===== config.mk =====
export PLATFORM = asap7
export DESIGN_NAME = gated_counter_bank
export DESIGN_NICKNAME = d
export VERILOG_FILES = /design/src/rtl/gated_counter_bank.sv
export SDC_FILE = /design/constraint.sdc
export NUM_CORES = 1
export LEC_CHECK = 0
export BUFFER_PORTS_ARGS = -buffer_cell BUFx2_ASAP7_75t_R
export CORE_UTILIZATION = 54
export CORNER = BC
export CTS_CLUSTER_SIZE = 12
export DETAILED_ROUTE_END_ITERATION = 7
export HOLD_SLACK_MARGIN = 5.0
export PLACE_DENSITY = 0.83
export SYNTH_ARGS = -nofsm -noshare
export SYNTH_HDL_FRONTEND = slang
export SYNTH_SLANG_ARGS = --single-unit

===== constraint.sdc =====
# times in ps, capacitances in fF
create_clock -name clock -period 220 [get_ports clock]
set_input_delay 33 -clock clock [delete_from_list [all_inputs] [get_ports clock]]
set_output_delay 33 -clock clock [all_outputs]
set_load 0.5 [all_outputs]

===== src/rtl/gated_counter_bank.sv =====
// Bank of independent up-counters with a global hold gate, per-channel clear/load/enable,
// wrap or saturate mode, terminal-count pulses and a sticky clear/load collision flag.
// Optional snapshot register compiled in with macro GATED_CNT_SNAPSHOT_EN.
module gated_counter_bank #(
  parameter int CHANNELS = 4,
  parameter int WIDTH    = 8,
  parameter int STEP     = 1,
  parameter int SATURATE = 0
) (
  input  logic                         clock,
  input  logic                         reset,
  input  logic                         hold,
  input  logic [CHANNELS-1:0]          en,
  input  logic [CHANNELS-1:0]          clr,
  input  logic [CHANNELS-1:0]          load,
  input  logic [CHANNELS*WIDTH-1:0]    load_val,
  output logic [CHANNELS*WIDTH-1:0]    count,
  output logic [CHANNELS-1:0]          tc,
  output logic                         any_tc,
  output logic                         err
`ifdef GATED_CNT_SNAPSHOT_EN
  ,
  input  logic                         snap,
  output logic [CHANNELS*WIDTH-1:0]    snap_count
`endif
);

  localparam logic [WIDTH:0]   STEP_W = (WIDTH + 1)'(STEP);
  localparam logic [WIDTH-1:0] MAX_V  = {WIDTH{1'b1}};
  localparam logic [WIDTH:0]   MAX_W  = {1'b0, MAX_V};

  if (STEP < 1 || STEP > (2 ** WIDTH) - 1) begin : g_step_check
    $fatal(1, "gated_counter_bank: STEP out of range 1..2**WIDTH-1");
  end

  logic [CHANNELS*WIDTH-1:0] count_r;
  logic [CHANNELS-1:0]       tc_r;
  logic                      err_r;

  logic [CHANNELS*WIDTH-1:0] count_nxt_s;
  logic [CHANNELS-1:0]       tc_nxt_s;
  logic                      err_nxt_s;
  logic [WIDTH-1:0]          cur_s;
  logic [WIDTH:0]            sum_s;
  logic [WIDTH-1:0]          inc_s;
  logic                      inc_tc_s;

  // Next-state per channel with clr > load > en priority.
  always_comb begin
    count_nxt_s = count_r;
    tc_nxt_s    = {CHANNELS{1'b0}};
    err_nxt_s   = err_r;
    cur_s       = {WIDTH{1'b0}};
    sum_s       = {(WIDTH + 1){1'b0}};
    inc_s       = {WIDTH{1'b0}};
    inc_tc_s    = 1'b0;
    for (int i = 0; i < CHANNELS; i++) begin
      cur_s = count_r[i*WIDTH +: WIDTH];
      sum_s = {1'b0, cur_s} + STEP_W;
      if (SATURATE != 0) begin
        if (sum_s >= MAX_W) begin
          inc_s = MAX_V;
        end else begin
          inc_s = sum_s[WIDTH-1:0];
        end
        // Pulse only on the step that reaches MAX, not while parked there.
        inc_tc_s = (cur_s != MAX_V) && (inc_s == MAX_V);
      end else begin
        inc_s    = sum_s[WIDTH-1:0];
        inc_tc_s = sum_s[WIDTH];
      end
      if (clr[i]) begin
        count_nxt_s[i*WIDTH +: WIDTH] = {WIDTH{1'b0}};
        err_nxt_s                     = err_nxt_s | load[i];
      end else if (load[i]) begin
        count_nxt_s[i*WIDTH +: WIDTH] = load_val[i*WIDTH +: WIDTH];
      end else if (en[i]) begin
        count_nxt_s[i*WIDTH +: WIDTH] = inc_s;
        tc_nxt_s[i]                   = inc_tc_s;
      end else begin
        count_nxt_s[i*WIDTH +: WIDTH] = cur_s;
      end
    end
  end

  // Bank state: hold freezes everything except tc, which drops to 0.
  always_ff @(posedge clock or posedge reset) begin
    if (reset) begin
      count_r <= {(CHANNELS*WIDTH){1'b0}};
      tc_r    <= {CHANNELS{1'b0}};
      err_r   <= 1'b0;
    end else if (hold) begin
      tc_r    <= {CHANNELS{1'b0}};
    end else begin
      count_r <= count_nxt_s;
      tc_r    <= tc_nxt_s;
      err_r   <= err_nxt_s;
    end
  end

`ifdef GATED_CNT_SNAPSHOT_EN
  logic [CHANNELS*WIDTH-1:0] snap_r;

  // Snapshot captures the pre-update counts of all channels.
  always_ff @(posedge clock or posedge reset) begin
    if (reset) begin
      snap_r <= {(CHANNELS*WIDTH){1'b0}};
    end else if (!hold && snap) begin
      snap_r <= count_r;
    end else begin
      snap_r <= snap_r;
    end
  end

  assign snap_count = snap_r;
`endif

  assign count  = count_r;
  assign tc     = tc_r;
  assign any_tc = |tc_r;
  assign err    = err_r;

endmodule


==> results of run 1 <==
-- Yosys cell counts (4+ instances only) --
master       number
AND4x1           12
OR2x2            10
AOI211x1          4
OA21x2            8
OR3x1            11
NOR2x1           16
AND2x2            7
NOR3x1            9
AO21x1           54
AO22x1           18
AND3x1            7
AO32x1            8
DFFASRHQNx1      37
BUFx2             5
OAI21x1           8
BUFx3             4
BUFx6f            4
INVx1            48
AND5x1            7
-- critical path, delay by kind of cell (launching register included) --
family,cells,cell delay [ps]
AO/OA/AOI/OAI,2,25
flip-flops,1,60
AND/OR/NAND/NOR,2,83
-- metrics by stage --
stage	util (%)	setup slack [ps]
after detailed placement	69.1	38.3
after floorplan	-	48.9
after global placement	69.1	41.9
after global routing	70.5	37.8
after CTS	70.5	42.4
final	70.5	41.5
-- per-layer routing --
layer / vias up / routed length, µm
M1: 1255 / -
M2: 1765 / 309
M3: 243 / 414
M4: 54 / 83
M5: 0 / 42
M6: 0 / 0
M7: - / 0
-- final timing paths --
path                                  startpoint                    end  cells after the start
min reg2reg                      err$_DFFE_PP0N_        err$_DFFE_PP0N_                      2
min in group asynchronous                  reset  count[25]$_DFFE_PP0P_                      3
max                        count[16]$_DFFE_PP0P_  count[22]$_DFFE_PP0P_                      4
min                                        en[2]        tc[2]$_DFF_PP0_                      2
max in group asynchronous                  reset   count[0]$_DFFE_PP0P_                      3
max reg2reg                count[16]$_DFFE_PP0P_  count[22]$_DFFE_PP0P_                      4
-- logic make-up after synthesis --
kind of cell	synth area share [%]
buffers and inverters	9.12
AND/OR/NAND/NOR	23.2
other	0.115
AO/OA/AOI/OAI	30.6
flip-flops	37.0
-- flip-flops by register name, indices dropped and copies added (netlist names) --
name,cells
err,1
tc,4
count,32
-- layout make-up --
cell class	count	area (µm²)	area share [%]
timing repair buffer	90	6.65	14.0
clock buffer	8	0.948	2.00
inverter	49	2.16	4.54
sequential	37	14.0	29.5
tap	60	1.75	3.68
tie	37	1.62	3.41
multi-input combinational	192	20.4	42.8
-- layout by cell type, fill, tap and decap left out, types with 7 or more instances in the layout --
master	n
AND4x1	12
OR3x1	11
DFFASRHQNx1	37
AO32x1	8
AND3x1	7
OA21x2	8
OAI21x1	8
INVx1	48
TIEHIx1	37
AND2x2	7
NOR2x1	16
OR2x2	10
AO22x1	18
AND5x1	7
AO21x1	54
NOR3x1	9
BUFx2	89
-- power groups by stage --
stage	Clock, mW	Sequential (mW)	Combinational (mW)
finish	0.190	0.232	0.204
global route	0.199	0.234	0.214
CTS	0.193	0.232	0.204
detailed placement	0	0.237	0.203
global placement	0	0.237	0.201
floorplan	0	0.233	0.147
==> out/metrics.cfg, run 1 <==
[timing]
hold_viol=0
fin_crit_ps=178
worstMarginPinSlew_ps=86.3
clock_skew_ps=3.22
slew_headroom_pct=73.0
fmax_mhz=5600
finalSetupViolCount=0
slew_violations=0
fin_tns_setup_ps=0
fin_crit_sh_pct=81.1
rsz0062_at_grt=no
hold_ws_ps=8.43

[die]
die_area_um2=108
die_h_um=10.4
row_count=30
die_w_um=10.4
floorplan.initialDensity_pct=56.2
core_region_area_um2=67.4
ioPinCount=85

[synthesis]
synthArstFlopShare_pct=100
synth_area_per_cell_um2=0.130
synth.distinct_cells=28
synth_top_area_share_pct=37.0
ys_seq_area_share_pct=37.0
yosys-top-cells-area=DFFASRHQNx1 37%, AO21x1 12%, AO22x1 6.2%, INVx1 5.5%, NOR3x1 3.8%
yosysTopAreaCell=DFFASRHQNx1
ys_seq_elements=37
synthFlopType=DFFASRHQNx1
syn-cell-area_um2=37.9
ys_warn_count=1
synth_cells=292

[worst_setup_path]
path_cells=OR5x1 -> OR4x1 -> OAI21x1 -> AO221x1
r2r_slack_ps=42
cp.arrival_ps=207
crit_fanout=7
critPathMaxStageDelay_ps=60
start_kind=register
crit_required_ps=249
path_class=register to register
cp_slowest_cell=DFFASRHQNx1
critPathCaptureType=register

[finish]
fin_nets=459
fillers=375
design_area_um2=47.5
drive_above_1_share_pct=32.0
stdcell_count=473
area_delta_synth_final_pct=25.4
antenna_cells=0

[grt]
grt_pass1_wl_mm=1.38
grt_use_m4_pct=3.27
grt_pass1_vias=3089
use_m2_pct=21.5
gr-usage-all-layers_pct=9.64
grt_overflow=0
grt_max_degree=38
m3_usage_pct=18.9
top_usage_layer=M2

[pwr]
p_switching_mw=0.221
ir_drop_mv=3.41
power_frac_seq_pct=37.1
power_frac_comb_pct=32.5
p_sw_share_pct=35.3
leakagePower_nw=21.6
p_per_area_nw_per_um2=13200
power_mw=0.626
clockPowerShare_pct=30.4
intPower_mw=0.405

[worst_hold_path]
hp-class=input pin to register

[detailed_routing]
ant_nets=0
firstDrtPassIters=4
wl_per_cell_um=1.80
drc=0
drt_iter0_markers=118
vias=3317
via_per_inst=7.01
routed_wl_um=850

[cts]
clkSlewWorstSetupHoldPaths_ps=27
clk_path_buf_depth=2
cts_tree=done
clock_latency_ps=39
cts_hold_buf=0
cts-root-buf=BUFx2
clkSinkCount=37
cts_resized=0
postCtsSetupRepairBufs=0
cts_buffers=5
htreeDepth=2

[placement]
placed_cell_area_um2=46.6
dp.final_hpwl_um=661
port_buffers=84
gp_congestion=0.550
placed_cells=465

[run_status]
status=finished, final reports clean

[job]
drv_cap=0

(Power assumes the default switching activity.)
==> inputs of run 2 (changes only) <==
--- a/config.mk
+++ b/config.mk
@@ -6,12 +6,12 @@
 export NUM_CORES = 1
 export LEC_CHECK = 0
 export BUFFER_PORTS_ARGS = -buffer_cell BUFx2_ASAP7_75t_R
-export CORE_UTILIZATION = 54
+export CORE_UTILIZATION = 48
 export CORNER = BC
 export CTS_CLUSTER_SIZE = 12
 export DETAILED_ROUTE_END_ITERATION = 7
 export HOLD_SLACK_MARGIN = 5.0
-export PLACE_DENSITY = 0.83
+export PLACE_DENSITY = 0.78
 export SYNTH_ARGS = -nofsm -noshare
 export SYNTH_HDL_FRONTEND = slang
 export SYNTH_SLANG_ARGS = --single-unit
==> constraint.sdc (replaced) <==
# times in ps, capacitances in fF
create_clock -name clock -period 150 [get_ports clock]
set_input_delay 22.5 -clock clock [delete_from_list [all_inputs] [get_ports clock]]
set_output_delay 22.5 -clock clock [all_outputs]
set_load 0.5 [all_outputs]
==> run 2 against run 1 <==
  * The flow now finishes with violations (negative setup slack)
  * Worst setup slack worse by 51 ps
  * Routed wire length up 17%
  * Via count up 12%
  * Core utilization up 1.6 points
  * Sequential power up 38%
  * Clock power up 14%
  * Final cell count up 18%
  * Clock skew up 0.28 ps
  * Power up 59%
  * Clock-buffer cell count down 2
  * Critical path type unchanged
  * Largest power group is now combinational cells
==> out/metrics.cfg, run 2 (synthesis gave the netlist of run 1 again) <==
[placement]
placed_cell_area_um2=49.4  ; was 46.6 µm²
port_buffers=84  ; unchanged
dp.final_hpwl_um=722  ; was 661 µm
gp_congestion=0.575  ; was 0.550

[worst_setup_path]
critPathTopFamily=simple AND/OR/NAND/NOR gates  ; unchanged
crit_required_ps=179  ; was 249 ps
start_kind=register  ; unchanged
cp.arrival_ps=189  ; was 207 ps
path_class=register to register  ; unchanged
critPathMaxStageDelay_ps=47  ; was 60 ps
path_cells=OR5x1 -> OR4x1 -> OAI21x1 -> AO221x1  ; unchanged
cp_slowest_cell=DFFASRHQNx1  ; unchanged
crit_fanout=4  ; was 7
critPathCaptureType=register  ; unchanged
cp.buffers_inverters=0  ; unchanged

[detailed_routing]
ant_nets=0  ; unchanged
wl_per_cell_um=1.78  ; was 1.80 µm
via_per_inst=6.67  ; was 7.01
drc=0  ; unchanged
vias=3731  ; was 3317
firstDrtPassIters=4  ; unchanged
routed_wl_um=995  ; was 850 µm
drt_iter0_markers=74  ; was 118

[finish]
fin_nets=541  ; was 459
fillers=401  ; was 375
final_cell_mix=94 x BUFx2, 79 x BUFx3, 54 x AO21x1, 37 x DFFASRHQNx1, 37 x TIEHIx1  ; was 89 x BUFx2, 54 x AO21x1, 48 x INVx1, 37 x DFFASRHQNx1, 37 x TIEHIx1
final_common_cell=BUFx2  ; unchanged
design_area_um2=55.2  ; was 47.5 µm²
area_delta_synth_final_pct=45.7  ; was 25.4%
drive_above_1_share_pct=47.7  ; was 32.0%
antenna_cells=0  ; unchanged
largest_register_ffs=32  ; unchanged

[cts]
htreeDepth=2  ; unchanged
clk_path_buf_depth=2  ; unchanged
cts-root-buf=BUFx2  ; unchanged
clkSinkCount=37  ; unchanged
cts_buffers=5  ; unchanged
clkSlewWorstSetupHoldPaths_ps=27  ; about the same
cts_tree=done  ; unchanged
clock_latency_ps=40  ; was 39 ps

[timing]
fin_crit_ps=159  ; was 178 ps
slew_headroom_pct=74.2  ; was 73.0%
clock_skew_ps=3.50  ; was 3.22 ps
slew_violations=0  ; unchanged
setup_ws_ps=-9.29  ; was 41.5 ps
fmax_mhz=6280  ; was 5600 MHz
rsz0062_at_grt=yes  ; was no
hold_ws_ps=5.31  ; was 8.43 ps
fin_crit_sh_pct=106  ; was 81.1%
hold_viol=0  ; unchanged
finalSetupViolCount=19  ; was 0
worstMarginPinSlew_ps=82.5  ; was 86.3 ps

[die]
floorplan.initialDensity_pct=49.5  ; was 56.2%
row_count=32  ; was 30
die_w_um=10.9  ; was 10.4 µm
core_region_area_um2=76.5  ; was 67.4 µm²
die_area_um2=118  ; was 108 µm²
ioPinCount=85  ; unchanged
die_h_um=10.9  ; was 10.4 µm

[pwr]
leakagePower_nw=29.0  ; was 21.6 nW
intPower_mw=0.628  ; was 0.405 mW
power_frac_seq_pct=32.2  ; was 37.1%
power_frac_comb_pct=46.0  ; was 32.5%
p_switching_mw=0.369  ; was 0.221 mW
clockPowerShare_pct=21.8  ; was 30.4%
p_sw_share_pct=37.0  ; was 35.3%
p_per_area_nw_per_um2=18100  ; was 13200 nW/µm²
ir_drop_mv=5.42  ; was 3.41 mV

[grt]
grt_max_degree=38  ; unchanged
grt_pass1_wl_mm=1.58  ; was 1.38 mm
grt_pass1_vias=3407  ; was 3089
grt_overflow=0  ; unchanged
gr-usage-all-layers_pct=9.98  ; was 9.64%

[run_status]
status=finished, violations left  ; was finished, final reports clean
violations=negative setup slack

[worst_hold_path]
hp-class=input pin to asynchronous set/reset pin  ; was input pin to register

[job]
drv_cap=0  ; unchanged

==> run 2: cell count changes in the layout (fill, tap and decap cells not counted), sizes merged <==
cell and delta:
BUF +80, INV +2
==> run 2: final cells by class <==
| class | count | area [µm²] | share of cell area (%) |
|---|---|---|---|
| Clock buffer | 6 | 0.539 | 0.978 |
| Clock inverter | 2 | 0.160 | 0.291 |
| Inverter | 49 | 2.51 | 4.54 |
| Multi-Input combinational cell | 192 | 20.5 | 37.1 |
| Sequential cell | 37 | 14.0 | 25.4 |
| Tap cell | 64 | 1.87 | 3.38 |
| Tie cell | 37 | 1.62 | 2.93 |
| Timing Repair Buffer | 172 | 14.0 | 25.3 |
==> run 2: power by group through the flow <==
stage               sequential (mW)  combinational [mW]  clock, mW
detailed placement            0.336               0.348          0
global placement              0.335               0.345          0
finish                        0.321               0.459      0.217
global route                  0.324               0.477      0.231
floorplan                     0.342               0.215          0
CTS                           0.322               0.414      0.220
==> run 2: what timing repair did <==
| action | in CTS | in global routing |
|---|---|---|
| hold buffers | 16 | 6 |
| pin swaps | 11 | 10 |
| endpoints found under the hold margin | 16 | 6 |
| resized for setup | 21 | 26 |
| setup buffers | 16 | 13 |
| endpoints found under the setup margin | 35 | 40 |
==> run 2: tightest hold or removal path, stage by stage <==
cell and delay (ps):
BUFx2 11, INVx1 5, BUFx3 36
==> run 2: routing by layer <==
| layer | GRT usage [%] | up-vias | wire [µm] |
|---|---|---|---|
| M2 | 22.9 | 1938 | 357 |
| M3 | 19.8 | 331 | 473 |
| M4 | 3.34 | 43 | 128 |
| M5 | 2.60 | 0 | 34 |
| M7 | 0 | - | 0 |
| M1 | - | 1419 | - |
| M6 | 0 | 0 | 0 |
==> run 2: per-stage QoR <==
stage / TNS [ps] / setup slack, ps / power, mW / std cells / util [%]
floorplan: -104 / -18.5 / 0.557 / 328 / -
global placement: -51.9 / -11.7 / 0.680 / 500 / 64.6
detailed placement: -70.3 / -13.5 / 0.684 / 500 / 64.6
CTS: -65.9 / -8.18 / 0.956 / 540 / 69.5
global route: -193 / -12.3 / 1.03 / 559 / 72.1
finish: -88.6 / -9.29 / 0.998 / 559 / 72.1
==> run 2: final timing paths <==
check                      slack [ps]                    end                   from  cells past startpoint
setup / recovery                   -9  count[22]$_DFFE_PP0P_  count[18]$_DFFE_PP0P_                      4
hold / removal                      5  count[29]$_DFFE_PP0P_                  reset                      3
setup reg to reg                   -9  count[22]$_DFFE_PP0P_  count[18]$_DFFE_PP0P_                      4
hold reg to reg                    48        err$_DFFE_PP0N_        err$_DFFE_PP0N_                      2
max in group asynchronous         122  count[10]$_DFFE_PP0P_                  reset                      3
min in group clock                  6   count[8]$_DFFE_PP0P_            load_val[8]                      4
==> inputs of run 3 (changes only) <==
--- a/config.mk
+++ b/config.mk
@@ -5,13 +5,14 @@
 export SDC_FILE = /design/constraint.sdc
 export NUM_CORES = 1
 export LEC_CHECK = 0
+export ABC_AREA = 1
 export BUFFER_PORTS_ARGS = -buffer_cell BUFx2_ASAP7_75t_R
-export CORE_UTILIZATION = 48
+export CORE_UTILIZATION = 49
 export CORNER = BC
 export CTS_CLUSTER_SIZE = 12
 export DETAILED_ROUTE_END_ITERATION = 7
 export HOLD_SLACK_MARGIN = 5.0
-export PLACE_DENSITY = 0.78
+export PLACE_DENSITY = 0.79
 export SYNTH_ARGS = -nofsm -noshare
 export SYNTH_HDL_FRONTEND = slang
 export SYNTH_SLANG_ARGS = --single-unit
==> run 3 against run 2 <==
  * The run still ends with negative setup slack unresolved
  * Fmax is 3.8% higher
  * Area after synthesis grew 7.9%
  * Sequential power rose by 6.2%
  * Global-route usage is 0.47 points lower
  * Via count shrank 0.83%
  * Final cell count grew 13%
==> out/metrics.cfg, run 3 <==
[grt]
grt_pass1_vias=3561  ; was 3407
grt_pass1_wl_mm=1.54  ; was 1.58 mm
gr-usage-all-layers_pct=9.51  ; was 9.98%
grt_max_degree=38  ; unchanged
grt_overflow=0  ; unchanged

[cts]
cts_buffers=5  ; unchanged
clk_path_buf_depth=2  ; unchanged
clock_latency_ps=40  ; about the same
cts-root-buf=BUFx2  ; unchanged
htreeDepth=2  ; unchanged
cts_tree=done  ; unchanged
clkSinkCount=37  ; unchanged
clkSlewWorstSetupHoldPaths_ps=26  ; was 27 ps

[placement]
port_buffers=84  ; unchanged
preCtsSetupSlack_ps=5.99  ; was -13.5 ps
gp_congestion=0.535  ; was 0.575
dp.final_hpwl_um=714  ; was 722 µm

[die]
floorplan.initialDensity_pct=50.6  ; was 49.5%
die_w_um=11.1  ; was 10.9 µm
ioPinCount=85  ; unchanged
core_region_area_um2=80.8  ; was 76.5 µm²
row_count=33  ; was 32
die_area_um2=124  ; was 118 µm²
die_h_um=11.1  ; was 10.9 µm

[timing]
fmax_mhz=6520  ; was 6280 MHz
worstMarginPinSlew_ps=86.3  ; was 82.5 ps
hold_viol=0  ; unchanged
rsz0062_at_grt=yes  ; unchanged
fin_crit_sh_pct=102  ; was 106%
setup_ws_ps=-3.45  ; was -9.29 ps
finalSetupViolCount=5  ; was 19
fin_crit_ps=153  ; was 159 ps
clock_skew_ps=3.93  ; was 3.50 ps
slew_headroom_pct=73.0  ; was 74.2%
slew_violations=0  ; unchanged

[worst_hold_path]
hp-class=input pin to register  ; was input pin to asynchronous set/reset pin
whs_path_depth=3

[synthesis]
synth_comb_area_leader=compound AO/OA/AOI/OAI gates  ; unchanged
synth-simple-area-share_pct=27.4  ; was 23.2%
synth_cells=335  ; was 292
yosys.area_share.adder_pct=0  ; unchanged
yosys-top-cells-area=DFFASRHQNx1 34%, OAI21x1 16%, NAND2x1 13%, AOI21x1 6.8%, INVx1 6.5%  ; was DFFASRHQNx1 37%, AO21x1 12%, AO22x1 6.2%, INVx1 5.5%, NOR3x1 3.8%
syn-cell-area_um2=40.9  ; was 37.9 µm²
synth_top_area_share_pct=34.3  ; was 37.0%
ys_seq_area_share_pct=34.3  ; was 37.0%
ys_seq_elements=37  ; unchanged
synth_compound_area_share_pct=29.2  ; was 30.6%
synthFlopType=DFFASRHQNx1  ; unchanged
synth.most_common_cell=NAND2x1  ; was AO21x1
ys_warn_count=1  ; unchanged
synthArstFlopShare_pct=100  ; unchanged
yosys.area_share.xor_xnor_pct=0  ; unchanged
synthTopCellsByCount=62 x NAND2x1, 61 x INVx1, 55 x OAI21x1  ; was 54 x AO21x1, 48 x INVx1, 37 x DFFASRHQNx1
yosysTopAreaCell=DFFASRHQNx1  ; unchanged
synth.distinct_cells=22  ; was 28
synth_area_per_cell_um2=0.122  ; was 0.130 µm²

[detailed_routing]
routed_wl_um=975  ; was 995 µm
wl_per_cell_um=1.55  ; was 1.78 µm
ant_nets=0  ; unchanged
drc=0  ; unchanged
firstDrtPassIters=2  ; was 4
drt_iter0_markers=35  ; was 74
via_per_inst=5.86  ; was 6.67
vias=3700  ; was 3731

[worst_setup_path]
critPathCaptureType=output port  ; was register
path_class=register to output port  ; was register to register
start_kind=register  ; unchanged
cp.arrival_ps=131  ; was 189 ps
crit_fanout=2  ; was 4
crit_required_ps=128  ; was 179 ps
worstRegToRegCells=6  ; was 4

[pwr]
power_frac_seq_pct=30.3  ; was 32.2%
p_per_area_nw_per_um2=18400  ; was 18100 nW/µm²
power_mw=1.12  ; was 0.998 mW
power_frac_comb_pct=44.6  ; was 46.0%
p_sw_share_pct=36.9  ; was 37.0%
ir_drop_mv=4.96  ; was 5.42 mV
p_switching_mw=0.414  ; was 0.369 mW
intPower_mw=0.709  ; was 0.628 mW
leakagePower_nw=34.5  ; was 29.0 nW
clockPowerShare_pct=25.0  ; was 21.8%

[finish]
antenna_cells=0  ; unchanged
fin_nets=611  ; was 541
final_cell_mix=104 x BUFx2, 90 x BUFx3, 60 x NAND2x1, 55 x OAI21x1, 39 x INVx1  ; was 94 x BUFx2, 79 x BUFx3, 54 x AO21x1, 37 x DFFASRHQNx1, 37 x TIEHIx1
drive_above_1_share_pct=45.8  ; was 47.7%
largest_register_ffs=32  ; unchanged
area_delta_synth_final_pct=49.1  ; was 45.7%
final_common_cell=BUFx2  ; unchanged

[run_status]
violations=negative setup slack  ; unchanged
status=finished, violations left  ; unchanged

[job]
drv_cap=0  ; unchanged

-- run 3: changes by cell type in the layout (fill, tap and decap cells not counted), moves of 8 or more --
cell,delta
NAND2x1,+60
AND4x1,-12
AO21x1,-38
AO22x1,-11
OAI21x1,+47
INVx1,+10
AOI21x1,+24
OR3x1,-11
AO32x1,-8
NOR2x1,+11
BUFx3,+11
NOR3x1,-8
BUFx2,+10
-- run 3: cell families (layout without fill, tap and decap cells) --
| kind of cell | Yosys count | count (layout) |
|---|---|---|
| AND/OR/NAND/NOR | 120 | 120 |
| AO/OA/AOI/OAI | 106 | 106 |
| buffers and inverters | 71 | 265 |
| flip-flops | 37 | 37 |
| other | 1 | 37 |
-- run 3: power groups by stage --
stage / logic [mW] / registers [mW] / clock network [mW]
2_1_floorplan: 0.248 / 0.362 / 0
3_3_place_gp: 0.391 / 0.353 / 0
3_5_place_dp: 0.395 / 0.354 / 0
4_1_cts: 0.453 / 0.339 / 0.283
5_1_grt: 0.524 / 0.343 / 0.294
6_report: 0.501 / 0.341 / 0.281
-- run 3: final timing paths --
check / start / endpoint / slack [ps]
max in group asynchronous: reset / tc[1]$_DFF_PP0_ / 120
hold / removal: clr[2] / tc[2]$_DFF_PP0_ / 6
min in group asynchronous: reset / count[6]$_DFFE_PP0P_ / 8
hold reg to reg: err$_DFFE_PP0N_ / err$_DFFE_PP0N_ / 37
setup / recovery: tc[3]$_DFF_PP0_ / any_tc / -3
setup reg to reg: count[0]$_DFFE_PP0P_ / count[7]$_DFFE_PP0P_ / -3
-- run 3: area by class of cell --
type / count / area [µm²]
Tie cell: 37 / 1.62
Sequential cell: 37 / 14.0
Tap cell: 66 / 1.92
Clock buffer: 8 / 0.948
Fill cell: 443 / 19.9
Timing Repair Buffer: 194 / 15.8
Multi-Input combinational cell: 226 / 23.4
Inverter: 63 / 3.16
-- run 3: metal layers --
metal  GRT usage, %  wire (µm)  vias up
M1                -          -     1481
M2             19.8        328     1943
M3             20.3        498      229
M4             3.07        109       47
M5             2.99         39        0
M6                0          0        0
M7                0          0        -
-- run 3: repair_timing --
item                       in CTS  in global routing
setup buffers                  22                 30
gates resized for setup        12                 30
hold endpoints to repair       23                  0
setup endpoints to repair      19                 42
pin swaps                       2                 17
hold buffers                   23                  0
-- run 3: through the flow --
step                      cells  hold slack [ps]  area [µm²]  utilization (%)  TNS, ps
after floorplan             371             26.2        42.4                -        0
after CTS                   602             5.57        57.6             71.3    -7.00
after global placement      550             37.5        53.0             65.5        0
final                       631             6.05        60.9             75.4    -11.5
after global routing        631             4.59        60.9             75.4    -79.1
after detailed placement    550             37.5        53.0             65.5        0
-- run 3: worst max-delay path: stages (launching register included) --
cell and delay (ps):
DFFASRHQNx1 43, INVx1 9, OR4x1 27, BUFx3 14
